==> config.mk <==
export PLATFORM = ihp-sg13g2
export DESIGN_NAME = user_io_link_status_csr
export DESIGN_NICKNAME = d
export VERILOG_FILES = /design/src/rtl/user_io_link_status_csr.sv
export SDC_FILE = /design/constraint.sdc
export NUM_CORES = 1
export LEC_CHECK = 0
export ABC_CLOCK_PERIOD_IN_PS = 11500
export BUFFER_PORTS_ARGS = -buffer_cell sg13g2_buf_2
export CORE_MARGIN = 24
export CORE_UTILIZATION = 55
export CTS_CLUSTER_SIZE = 6
export DETAILED_ROUTE_END_ITERATION = 12
export GPL_ROUTABILITY_DRIVEN = 0
export PLACE_DENSITY = 0.79
export RECOVER_POWER = 50
export SETUP_SLACK_MARGIN = 0.3
export SYNTH_ARGS = -nofsm -noshare
export SYNTH_HDL_FRONTEND = slang
export SYNTH_SLANG_ARGS = --single-unit
==> constraint.sdc <==
create_clock -name clk_per -period 11.5 [get_ports clk_per]
set_clock_uncertainty 0.05 [all_clocks]
set_input_delay 2.3 -clock clk_per [delete_from_list [all_inputs] [get_ports clk_per]]
set_output_delay 2.3 -clock clk_per [all_outputs]
set_load 0.05 [all_outputs]
==> src/rtl/user_io_link_status_csr.sv <==
// user_io_link_status_csr: synchronised link status, sticky alarms, link-down counters, CSR port and UIO status beat stream
//  clk_per/reset_per         clock, asynchronous active-high reset
//  i_stat_*/i_*_alarm        per-link status and alarms, asynchronous to clk_per
//  i_csr_*/o_csr_*           CSR access; reads are registered (1-cycle ack)
//  o_uio_rs_*/i_uio_rs_afull status beat stream and consumer back-pressure
module user_io_link_status_csr #(
  parameter int NUM_LINKS = 8,
  parameter int UIO_PORTS_WIDTH = 128,
  parameter int CNT_WIDTH = 16,
  parameter int STAT_PERIOD = 256
) (
  input  logic                       clk_per,
  input  logic                       reset_per,
  input  logic [NUM_LINKS-1:0]       i_stat_chan_up,
  input  logic [NUM_LINKS-1:0]       i_stat_lane_up,
  input  logic [NUM_LINKS-1:0]       i_fatal_alarm,
  input  logic [NUM_LINKS-1:0]       i_corr_alarm,
  input  logic [15:0]                i_csr_addr,
  input  logic [63:0]                i_csr_data,
  input  logic                       i_csr_wr_vld,
  input  logic                       i_csr_rd_vld,
  output logic [63:0]                o_csr_data,
  output logic                       o_csr_rd_ack,
  output logic                       o_uio_rs_vld,
  output logic [UIO_PORTS_WIDTH-1:0] o_uio_rs_data,
  input  logic                       i_uio_rs_afull
);
  localparam int TW = $clog2(STAT_PERIOD);
  typedef enum logic [1:0] {IDLE, PEND, SEND} state_t;
  state_t st_q, st_d;
  logic [3:0][NUM_LINKS-1:0] s1_q, s1_d, s2_q, s2_d;
  logic [NUM_LINKS-1:0] chan_p_q, chan_p_d, fall;
  logic [NUM_LINKS-1:0][CNT_WIDTH-1:0] cnt_q, cnt_d;
  logic [15:0] stk_q, stk_d, seq_q, seq_d;
  logic [63:0] scratch_q, scratch_d, rd_data_q, rd_data_d, cv;
  logic [31:0] snap_q, snap_d, s;
  logic [TW-1:0] timer_q, timer_d;
  logic en_q, en_d, rd_ack_q, rd_ack_d, req, cnt_hit;
  logic [12:0] cidx;
  // vectors are stacked {fatal, corr, chan, lane} and zero-extended to 8 bits each
  assign s = {8'(s2_q[3]), 8'(s2_q[2]), 8'(s2_q[1]), 8'(s2_q[0])};
  assign fall = chan_p_q & ~s2_q[1];
  assign cidx = i_csr_addr[15:3] - 13'd4;
  assign cnt_hit = i_csr_addr[2:0] == 3'd0 && i_csr_addr[15:3] >= 13'd4 &&
                   i_csr_addr[15:3] < 13'(4 + NUM_LINKS);
  assign req = timer_q == '0 || s != snap_q;
  always_comb begin
    s1_d = {i_fatal_alarm, i_corr_alarm, i_stat_chan_up, i_stat_lane_up};
    s2_d = s1_q;
    chan_p_d = s2_q[1];
    // an alarm still high in the clear cycle keeps its sticky bit set
    stk_d = (stk_q & ~((i_csr_wr_vld && i_csr_addr == 16'h10) ? i_csr_data[15:0] : 16'h0)) |
            {s[31:24], s[23:16]};
    scratch_d = (i_csr_wr_vld && i_csr_addr == 16'h08) ? i_csr_data : scratch_q;
    en_d = (i_csr_wr_vld && i_csr_addr == 16'h18) ? i_csr_data[0] : en_q;
    cnt_d = cnt_q;
    cv = '0;
    for (int i = 0; i < NUM_LINKS; i++) begin
      // a clear coinciding with a drop counts that drop
      cnt_d[i] = (i_csr_wr_vld && cnt_hit && cidx == 13'(i)) ? CNT_WIDTH'(fall[i]) :
                 (fall[i] && !(&cnt_q[i])) ? cnt_q[i] + CNT_WIDTH'(1) : cnt_q[i];
      cv = (cidx == 13'(i)) ? 64'(cnt_q[i]) : cv;
    end
    rd_ack_d = i_csr_rd_vld;
    rd_data_d = !i_csr_rd_vld ? 64'h0 :
                i_csr_addr == 16'h00 ? {32'h0, s} :
                i_csr_addr == 16'h08 ? scratch_q :
                i_csr_addr == 16'h10 ? {48'h0, stk_q} :
                i_csr_addr == 16'h18 ? {63'h0, en_q} :
                cnt_hit ? cv : 64'hDEADBEEFDEADBEEF;
    timer_d = timer_q == '0 ? TW'(STAT_PERIOD - 1) : timer_q - TW'(1);
    // requests are level conditions, so anything arriving in PEND/SEND folds into one beat
    st_d = (st_q == SEND || (st_q == PEND && !en_q) || (st_q == IDLE && !(req && en_q))) ? IDLE :
           i_uio_rs_afull ? PEND : SEND;
    snap_d = st_q == SEND ? s : snap_q;
    seq_d = st_q == SEND ? seq_q + 16'd1 : seq_q;
  end
  always_ff @(posedge clk_per or posedge reset_per) begin
    if (reset_per) begin
      s1_q <= '0;
      s2_q <= '0;
      chan_p_q <= '0;
      cnt_q <= '0;
      stk_q <= '0;
      scratch_q <= '0;
      en_q <= 1'b1;
      rd_ack_q <= 1'b0;
      rd_data_q <= '0;
      timer_q <= TW'(STAT_PERIOD - 1);
      st_q <= IDLE;
      snap_q <= '0;
      seq_q <= '0;
    end else begin
      s1_q <= s1_d;
      s2_q <= s2_d;
      chan_p_q <= chan_p_d;
      cnt_q <= cnt_d;
      stk_q <= stk_d;
      scratch_q <= scratch_d;
      en_q <= en_d;
      rd_ack_q <= rd_ack_d;
      rd_data_q <= rd_data_d;
      timer_q <= timer_d;
      st_q <= st_d;
      snap_q <= snap_d;
      seq_q <= seq_d;
    end
  end
  assign o_csr_data = rd_data_q;
  assign o_csr_rd_ack = rd_ack_q;
  assign o_uio_rs_vld = st_q == SEND;
  assign o_uio_rs_data = o_uio_rs_vld ? UIO_PORTS_WIDTH'({seq_q, stk_q, s}) : '0;
endmodule

-- Yosys cells after proc, flatten, opt, wreduce, memory -nomap -nowiden
Cells that the tools add are included.
- add/subtract/negate cells: 11
- order comparisons: 2
- equality and inequality tests: 13
- multiplexer cells: 35
- bitwise gates (word level): 5
- reductions and logical operators: 59
- operator list (kind ; number):
    $mux W64 ; 7
    $mux W16 ; 25
    $add A16 B1 Y16 const B ; 9
    $reduce_and A16 Y1 ; 8
    $eq A13 B3 Y1 const B ; 4
    $eq A16 B5 Y1 const B ; 2
    $ne A32 B32 Y1 ; 1
    $eq A13 B2 Y1 const B ; 2
    $logic_and A1 B1 Y1 ; 25
    $and A16 B16 Y16 ; 1
    $eq A16 B4 Y1 const B ; 1
    $logic_not A16 Y1 ; 1
    $not A16 Y16 ; 1
    $or A16 B16 Y16 ; 1
    $reduce_bool A2 Y1 ; 8
    $eq A13 B1 Y1 const B ; 1
    $ge A13 B3 Y1 const B ; 1
    $logic_not A13 Y1 ; 1
    $lt A13 B4 Y1 const B ; 1
    $sub A13 B3 Y13 const B ; 1
    $logic_not A1 Y1 ; 10
    $and A8 B8 Y8 ; 1
    $logic_not A8 Y1 ; 1
    $mux W8 ; 1
    other kinds (8) ; 11
- bits in registers: 404
- input bits: 117
- output and inout bits: 194
- logic and storage cells: 151

-- Depth between registers and ports, before layout
Gate-level depths: netlist of the first run.
- depth in word-level cells: 16
- gate-level depth with buffers: 12
- gate-level depth less buffers: 6

-- Worst setup path after synthesis of the first run
OpenSTA, ideal clock, no wires.
- path type: reg-to-output
- start: register st_q[0]
- end: output o_uio_rs_data[54]
- data arrival time: 1.200 ns
- required time: 9.150 ns
- path slack: 7.950 ns
- stages on the path, launching flop included: 8
- path buffers: 4
- path through: dfrbpq_1 nand2b_1 buf_2 inv_1 buf_2 buf_2 buf_1 and2_1
- longest elaborated chain between the ends: 2
- ends and longest elaborated chain (what ; line ; RTL):
    start: declaration ; 30 ; state_t st_q, st_d;
    start signal: assignment ; 104 ; st_q <= st_d;
    $eq A2 B2 Y1 ; 111 ; assign o_uio_rs_vld = st_q == SEND;
    named net o_uio_rs_vld ; 24 ; output logic o_uio_rs_vld,
    $mux W64 ; 112 ; assign o_uio_rs_data = o_uio_rs_vld ? UIO_PORTS_WIDTH'({seq_q, stk_q, s}) : '0;
    end: declaration ; 25 ; output logic [UIO_PORTS_WIDTH-1:0] o_uio_rs_data,
The timed path passes the listed nets, and every way through them passes these cells.

==> results of run 1 <==
[routing by layer]
metal	global-route usage [%]	up-vias	wire, um
Metal1	-	7247	-
Metal2	28.0	6970	40000
Metal3	17.3	702	34100
Metal4	0.931	22	5330
Metal5	0	-	113
[worst max path at each step]
stage	to	slack, ps	depth (start not counted)
floorplan	chan_p_d[0]	2150	1
global route	seq_q[7]	6960	11
CTS	seq_q[7]	7170	11
finish	seq_q[7]	7110	11
global placement	seq_q[5]	6890	11
detailed placement	seq_q[7]	6760	11
[power by group through the flow]
stage | clock, mW | combinational [mW] | sequential, mW
global placement | 0 | 0.338 | 2.20
CTS | 1.71 | 0.357 | 2.20
floorplan | 0 | 0.330 | 2.18
global route | 1.77 | 0.391 | 2.21
detailed placement | 0 | 0.352 | 2.21
finish | 1.71 | 0.360 | 2.20
[flip-flops by register name, summed over array words and instances (netlist names)]
| name | flops |
|---|---|
| o_csr_data | 64 |
| seq_q | 16 |
| st_q | 2 |
| cnt_q | 128 |
| en_q | 1 |
| timer_q | 8 |
| chan_p_d | 8 |
| o_csr_rd_ack | 1 |
| scratch_q | 64 |
| s | 24 |
| s1_q | 32 |
| snap_q | 32 |
| chan_p_q | 8 |
| stk_q | 16 |
[final cells by class]
cell class                 count  area (um^2)
fill                        2817        22300
inverter                      48          263
sequential                   404        19800
clock buffer                  97         4380
clock inverter                 1         10.9
timing repair buffer         409         3280
multi-input combinational   1194        12700
tie                           64          464
[cells by family after synthesis]
logic type | Yosys count
xor+xnor | 140
compound gates | 258
flops | 404
other cells | 1
buf+inv | 338
simple gates | 722
mux | 74
[through the flow]
stage / hold WS, ps / power (mW) / utilization [%] / cell area, um^2 / setup WS [ps]
CTS: 133 / 4.26 / 64.9 / 41000 / 7170
detailed placement: 134 / 2.56 / 58.0 / 36600 / 6760
finish: 140 / 4.27 / 64.7 / 40900 / 7110
global route: 131 / 4.37 / 64.7 / 40900 / 6960
floorplan: 134 / 2.50 / - / 35800 / 2150
global placement: 134 / 2.54 / 58.0 / 36600 / 6890
[Yosys cell counts (all sizes together)]
| library cell | instances | area share [%] |
|---|---|---|
| tielo | 1 | 0.021 |
| buf | 290 | 7.3 |
| and4 | 29 | 1.2 |
| or4 | 2 | 0.082 |
| nor2 | 147 | 3.0 |
| nor3 | 67 | 1.9 |
| or2 | 9 | 0.23 |
| and3 | 14 | 0.50 |
| nor2b | 19 | 0.50 |
| nand2b | 33 | 0.85 |
| inv | 48 | 0.74 |
| a21oi | 69 | 1.8 |
| a221oi | 17 | 0.70 |
| nand2 | 136 | 2.8 |
| nand3 | 75 | 1.9 |
| xnor2 | 90 | 3.7 |
| nand4 | 50 | 1.5 |
| a22oi | 55 | 1.7 |
| mux2 | 74 | 3.8 |
| and2 | 103 | 2.6 |
| nor4 | 20 | 0.92 |
| xor2 | 50 | 2.1 |
| o21ai | 68 | 1.7 |
| nand3b | 11 | 0.40 |
| or3 | 7 | 0.25 |
| a21o | 49 | 1.8 |
| dfrbpq | 404 | 56 |
[worst max-delay path, cell delays in order]
cell and delay, ps:
buf_2 60, inv_1 110, buf_1 200, buf_1 200, buf_1 200, buf_1 240, buf_1 220, buf_1 270
buf_1 250, buf_1 250, buf_1 260
==> impl_metrics.env, run 1 <==
export IMPL_portBuffers=246
export IMPL_yosysWarnings=1
export IMPL_clock_sinks=404
export IMPL_cts_tree="done"
export IMPL_h_tree_depth=4
export IMPL_dp_cells=2119
export IMPL_period_share_pct=38.2
export IMPL_hp_start="s1_q[27]"
export IMPL_holdPathEnd="s[27]"
export IMPL_fin_crit_ps=4390
export IMPL_arrival_ps=4560
export IMPL_hold_path_depth=0
export IMPL_final_common_cell="dfrbpq_1"
export IMPL_finalWirelength_um=79600
export IMPL_drt_iter0_markers=1232
export IMPL_cts_hold_buf=0
export IMPL_r2r_start="cnt_q[67]"
export IMPL_grt_pass1_wl_um=117000
export IMPL_startpoint_type="input port"
export IMPL_grt_max_degree=17
export IMPL_r2r_slack_ps=9840
export IMPL_wl_per_cell_um=35.9
export IMPL_grt_pass1_vias=14900
export IMPL_synth_comb_area_leader="simple AND/OR/NAND/NOR gates"
export IMPL_clk_pin_slew_worst_paths_ps=20
export IMPL_cp_required_ps=11670
export IMPL_dp_hpwl_um=61600
export IMPL_final_cell_mix="404 x dfrbpq_1, 237 x buf_1, 172 x buf_2"
export IMPL_seq_area_frac_synth_pct=56.0
export IMPL_violations="fanout limit"
export IMPL_cts_repair_resize_count=0
export IMPL_status="finished with violations"
export IMPL_p_int_mw=3.42
export IMPL_rows=66
export IMPL_ff2ff_path_depth=6
export IMPL_synth_xor_area_share_pct=5.75
export IMPL_netlist_instances=1937
export IMPL_diodes=0
export IMPL_die_area_um2=90900
export IMPL_numCtsBuffers=85
export IMPL_clockBufferDepth=3
export IMPL_nWellTaps=0
export IMPL_drtAntennaViolNets=0
export IMPL_powerDensity_nw_per_um2=104
export IMPL_clk_latency_ps=400
export IMPL_criticalPathCategory="input port to async pin"
export IMPL_drive_gt1_share_pct=13.1
export IMPL_cts_setup_buffers=0
export IMPL_r2r_end="cnt_q[74]"
export IMPL_synth_mux_area_fraction_pct=3.80
export IMPL_worstPathMaxFanout=8
export IMPL_viasPerCell=6.74
export IMPL_crit_path_end_kind="async pin"
export IMPL_syn2layout_area_growth_pct=15.6
export IMPL_drv_fanout=1
export IMPL_switching_power_mw=0.849
export IMPL_synth_seq_cells=404
export IMPL_cts_root_buf="buf_8"
export IMPL_die_y_um=302
export IMPL_core_um2=63200
export IMPL_synth_cell_types=36
export IMPL_power_frac_comb_pct=8.4
export IMPL_vias=14900
export IMPL_hold_path_class="flip-flop to flip-flop"
export IMPL_die_w_um=302
export IMPL_tightest_slew_ps=545
export IMPL_max_cap_violations=0
export IMPL_synth_simple_gate_area_share_pct=18.7
export IMPL_p_seq_share_pct=51.5
export IMPL_nets=2323
export IMPL_gr_total_overflow=0
export IMPL_ir_drop_uv=1420
export IMPL_synth_avg_cell_area_um2=18.3
export IMPL_relSlewSlack_pct=78.2
export IMPL_leakagePower_nw=1740
export IMPL_ios=311
export IMPL_synth_area_um2=35400
export IMPL_hold_viol=0
export IMPL_drc_errors=0
export IMPL_rsz0062_at_grt="false"
export IMPL_antenna_found_initial=1
export IMPL_fmax_ghz=0.228
export IMPL_stdcell_count=2217
export IMPL_finalSetupViolations=0
export IMPL_synth_compound_area_share_pct=7.66
export IMPL_switching_share_pct=19.9
export IMPL_initial_core_util_pct=55.9
export IMPL_first_pass_iters=5
export IMPL_clock_power_share_pct=40.1
export IMPL_grt_total_usage_pct=11.3
export IMPL_drv_slew=0
export IMPL_crit_start="reset_per"
export IMPL_fin_setup_tns_ps=0
Power figures use the tool's default switching activity.
==> run 2, diff against run 1 <==
--- a/config.mk
+++ b/config.mk
@@ -5,7 +5,7 @@
 export SDC_FILE = /design/constraint.sdc
 export NUM_CORES = 1
 export LEC_CHECK = 0
-export ABC_CLOCK_PERIOD_IN_PS = 11500
+export ABC_CLOCK_PERIOD_IN_PS = 4500
 export BUFFER_PORTS_ARGS = -buffer_cell sg13g2_buf_2
 export CORE_MARGIN = 24
 export CORE_UTILIZATION = 55
==> constraint.sdc (replaced) <==
create_clock -name clk_per -period 4.5 [get_ports clk_per]
set_clock_uncertainty 0.05 [all_clocks]
set_input_delay 0.9 -clock clk_per [delete_from_list [all_inputs] [get_ports clk_per]]
set_output_delay 0.9 -clock clk_per [all_outputs]
set_load 0.05 [all_outputs]
==> run 2 against run 1 <==
  * The flow still finishes with violations (fanout limit)
  * Worst hold slack worse by 8.2 ps
  * Final cell count is the same
  * Via count up 0.44%
  * First-iteration DRC count increased by 1.5%
  * Final area up 0.30%
  * Critical path type is now flip-flop to output pin
==> impl_metrics.env, run 2 (synthesized netlist as in run 1, its figures left out) <==
export IMPL_ir_drop_uv=3340
export IMPL_nWellTaps=0
export IMPL_initial_core_util_pct=55.9
export IMPL_wl_per_cell_um=36.5
export IMPL_rows=66
export IMPL_grt_max_degree=17
export IMPL_dp_hpwl_um=61700
export IMPL_drive_gt1_share_pct=16.1
export IMPL_syn2layout_area_growth_pct=15.9
export IMPL_crit_path_end_kind="output pin"
export IMPL_violations="fanout limit"
export IMPL_wl_metal4_um=5720
export IMPL_cts_repair_resize_count=0
export IMPL_wl_metal2_um=40600
export IMPL_drt_iter0_markers=1251
export IMPL_post_route_util_pct=64.8
export IMPL_numCtsBuffers=85
export IMPL_gr_total_overflow=0
export IMPL_top_register="cnt_q"
export IMPL_cp_required_ps=3550
export IMPL_cts_setup_buffers=0
export IMPL_die_y_um=302
export IMPL_drc_errors=0
export IMPL_arrival_ps=1930
export IMPL_worst_path_max_delay_cell="buf_1"
export IMPL_ios=311
export IMPL_antenna_found_initial=0
export IMPL_status="finished with violations"
export IMPL_finalWirelength_um=80800
export IMPL_tightest_slew_ps=795
export IMPL_clockBufferDepth=3
export IMPL_hold_path_class="flip-flop to flip-flop"
export IMPL_post_place_ws_ps=1410
export IMPL_fmax_ghz=0.347
export IMPL_clock_sinks=404
export IMPL_cpMostUsedCell="buf_1"
export IMPL_grt_total_usage_pct=11.5
export IMPL_criticalPathCategory="flip-flop to output pin"
export IMPL_max_cap_violations=0
export IMPL_critical_path_max_stage_delay_ps=210
export IMPL_timing_final_ws_setup_ps=1620
export IMPL_drv_fanout=1
export IMPL_worstPathMaxFanout=8
export IMPL_fin_crit_ps=2880
export IMPL_die_w_um=302
export IMPL_core_um2=63200
export IMPL_multi_input_area_um2=12700
export IMPL_critical_path_buf_inv_count=6
export IMPL_rsz0062_at_grt="false"
export IMPL_seqCellArea_um2=19800
export IMPL_final_common_cell="dfrbpq_1"
export IMPL_die_area_um2=90900
export IMPL_relSlewSlack_pct=68.3
export IMPL_drtAntennaViolNets=0
export IMPL_final_fill_count=2828
export IMPL_cts_tree="done"
export IMPL_clk_latency_ps=440
export IMPL_cp_cell_sequence="nand2b_1 -> inv_1 -> buf_1 -> buf_1 -> buf_1 -> buf_1 -> and2_1 -> buf_2"
export IMPL_grt_pass1_wl_um=118000
export IMPL_wl_metal3_um=34500
export IMPL_portBuffers=246
export IMPL_leakagePower_nw=1730
export IMPL_largest_register_ffs=128
export IMPL_final_cell_mix="404 x dfrbpq_1, 237 x buf_2, 171 x buf_1"
export IMPL_nets=2322
export IMPL_cts_hold_buf=0
export IMPL_h_tree_depth=4
export IMPL_cp_top_family="buffers and inverters"
export IMPL_cts_root_buf="buf_8"
export IMPL_powerDensity_nw_per_um2=266
export IMPL_first_pass_iters=5
export IMPL_grt_pass1_vias=15000
export IMPL_finalSetupViolations=0
export IMPL_startpoint_type="flip-flop"
export IMPL_vias=15000
export IMPL_period_share_pct=64.0
export IMPL_totalPowerFinal_mw=10.9
export IMPL_drv_slew=0
export IMPL_viasPerCell=6.77
export IMPL_fin_setup_tns_ps=0
export IMPL_clk_pin_slew_worst_paths_ps=20
export IMPL_hold_viol=0
==> run 2: final timing paths <==
check / from / slack [ps] / cells past startpoint / to
max: st_q[0] / 1620 / 8 / o_uio_rs_data[42]
min: s1_q[20] / 130 / 0 / s[20]
max reg2reg: cnt_q[66] / 2890 / 6 / cnt_q[77]
min reg2reg: s1_q[20] / 130 / 0 / s[20]
max in group asynchronous: reset_per / 2490 / 7 / cnt_q[26]
min in group asynchronous: reset_per / 930 / 3 / snap_q[17]
==> run 2: routing by layer <==
metal   vias up  part of all wire [%]  track usage [%]
Metal1     7224                     -                -
Metal2     7043                    50             28.3
Metal3      725                    43             17.6
Metal4       14                   7.1             1.19
Metal5        -                 0.088                0
==> run 2: metrics by stage <==
step / hold slack (ps) / area [um^2] / cells
2_1_floorplan: 134 / 35800 / 2000
3_3_place_gp: 134 / 36600 / 2118
3_5_place_dp: 134 / 36600 / 2118
4_1_cts: 135 / 41000 / 2216
5_1_grt: 107 / 41000 / 2216
6_report: 131 / 41000 / 2217
==> run 2: report_power, final <==
group | internal, mW | total [mW] | switching, mW
clock | 3.11 | 4.37 | 1.26
combinational | 0.367 | 0.922 | 0.554
sequential | 5.27 | 5.63 | 0.354
total | 8.75 | 10.9 | 2.17
==> run 2: layout make-up <==
class / count / area share (%)
timing repair buffer: 408 / 8.27
antenna: 1 / 0.0133
clock inverter: 1 / 0.0266
sequential: 404 / 48.3
clock buffer: 97 / 10.7
multi-input combinational: 1194 / 31.0
inverter: 48 / 0.642
tie: 64 / 1.13
==> run 2: worst reg2reg max path, stage by stage, from the launching register on <==
cell	delay, ps
dfrbpq_1	230
nand4_1	250
nor4_2	280
nand3_1	310
nor3_1	190
xnor2_1	130
nor2_1	40
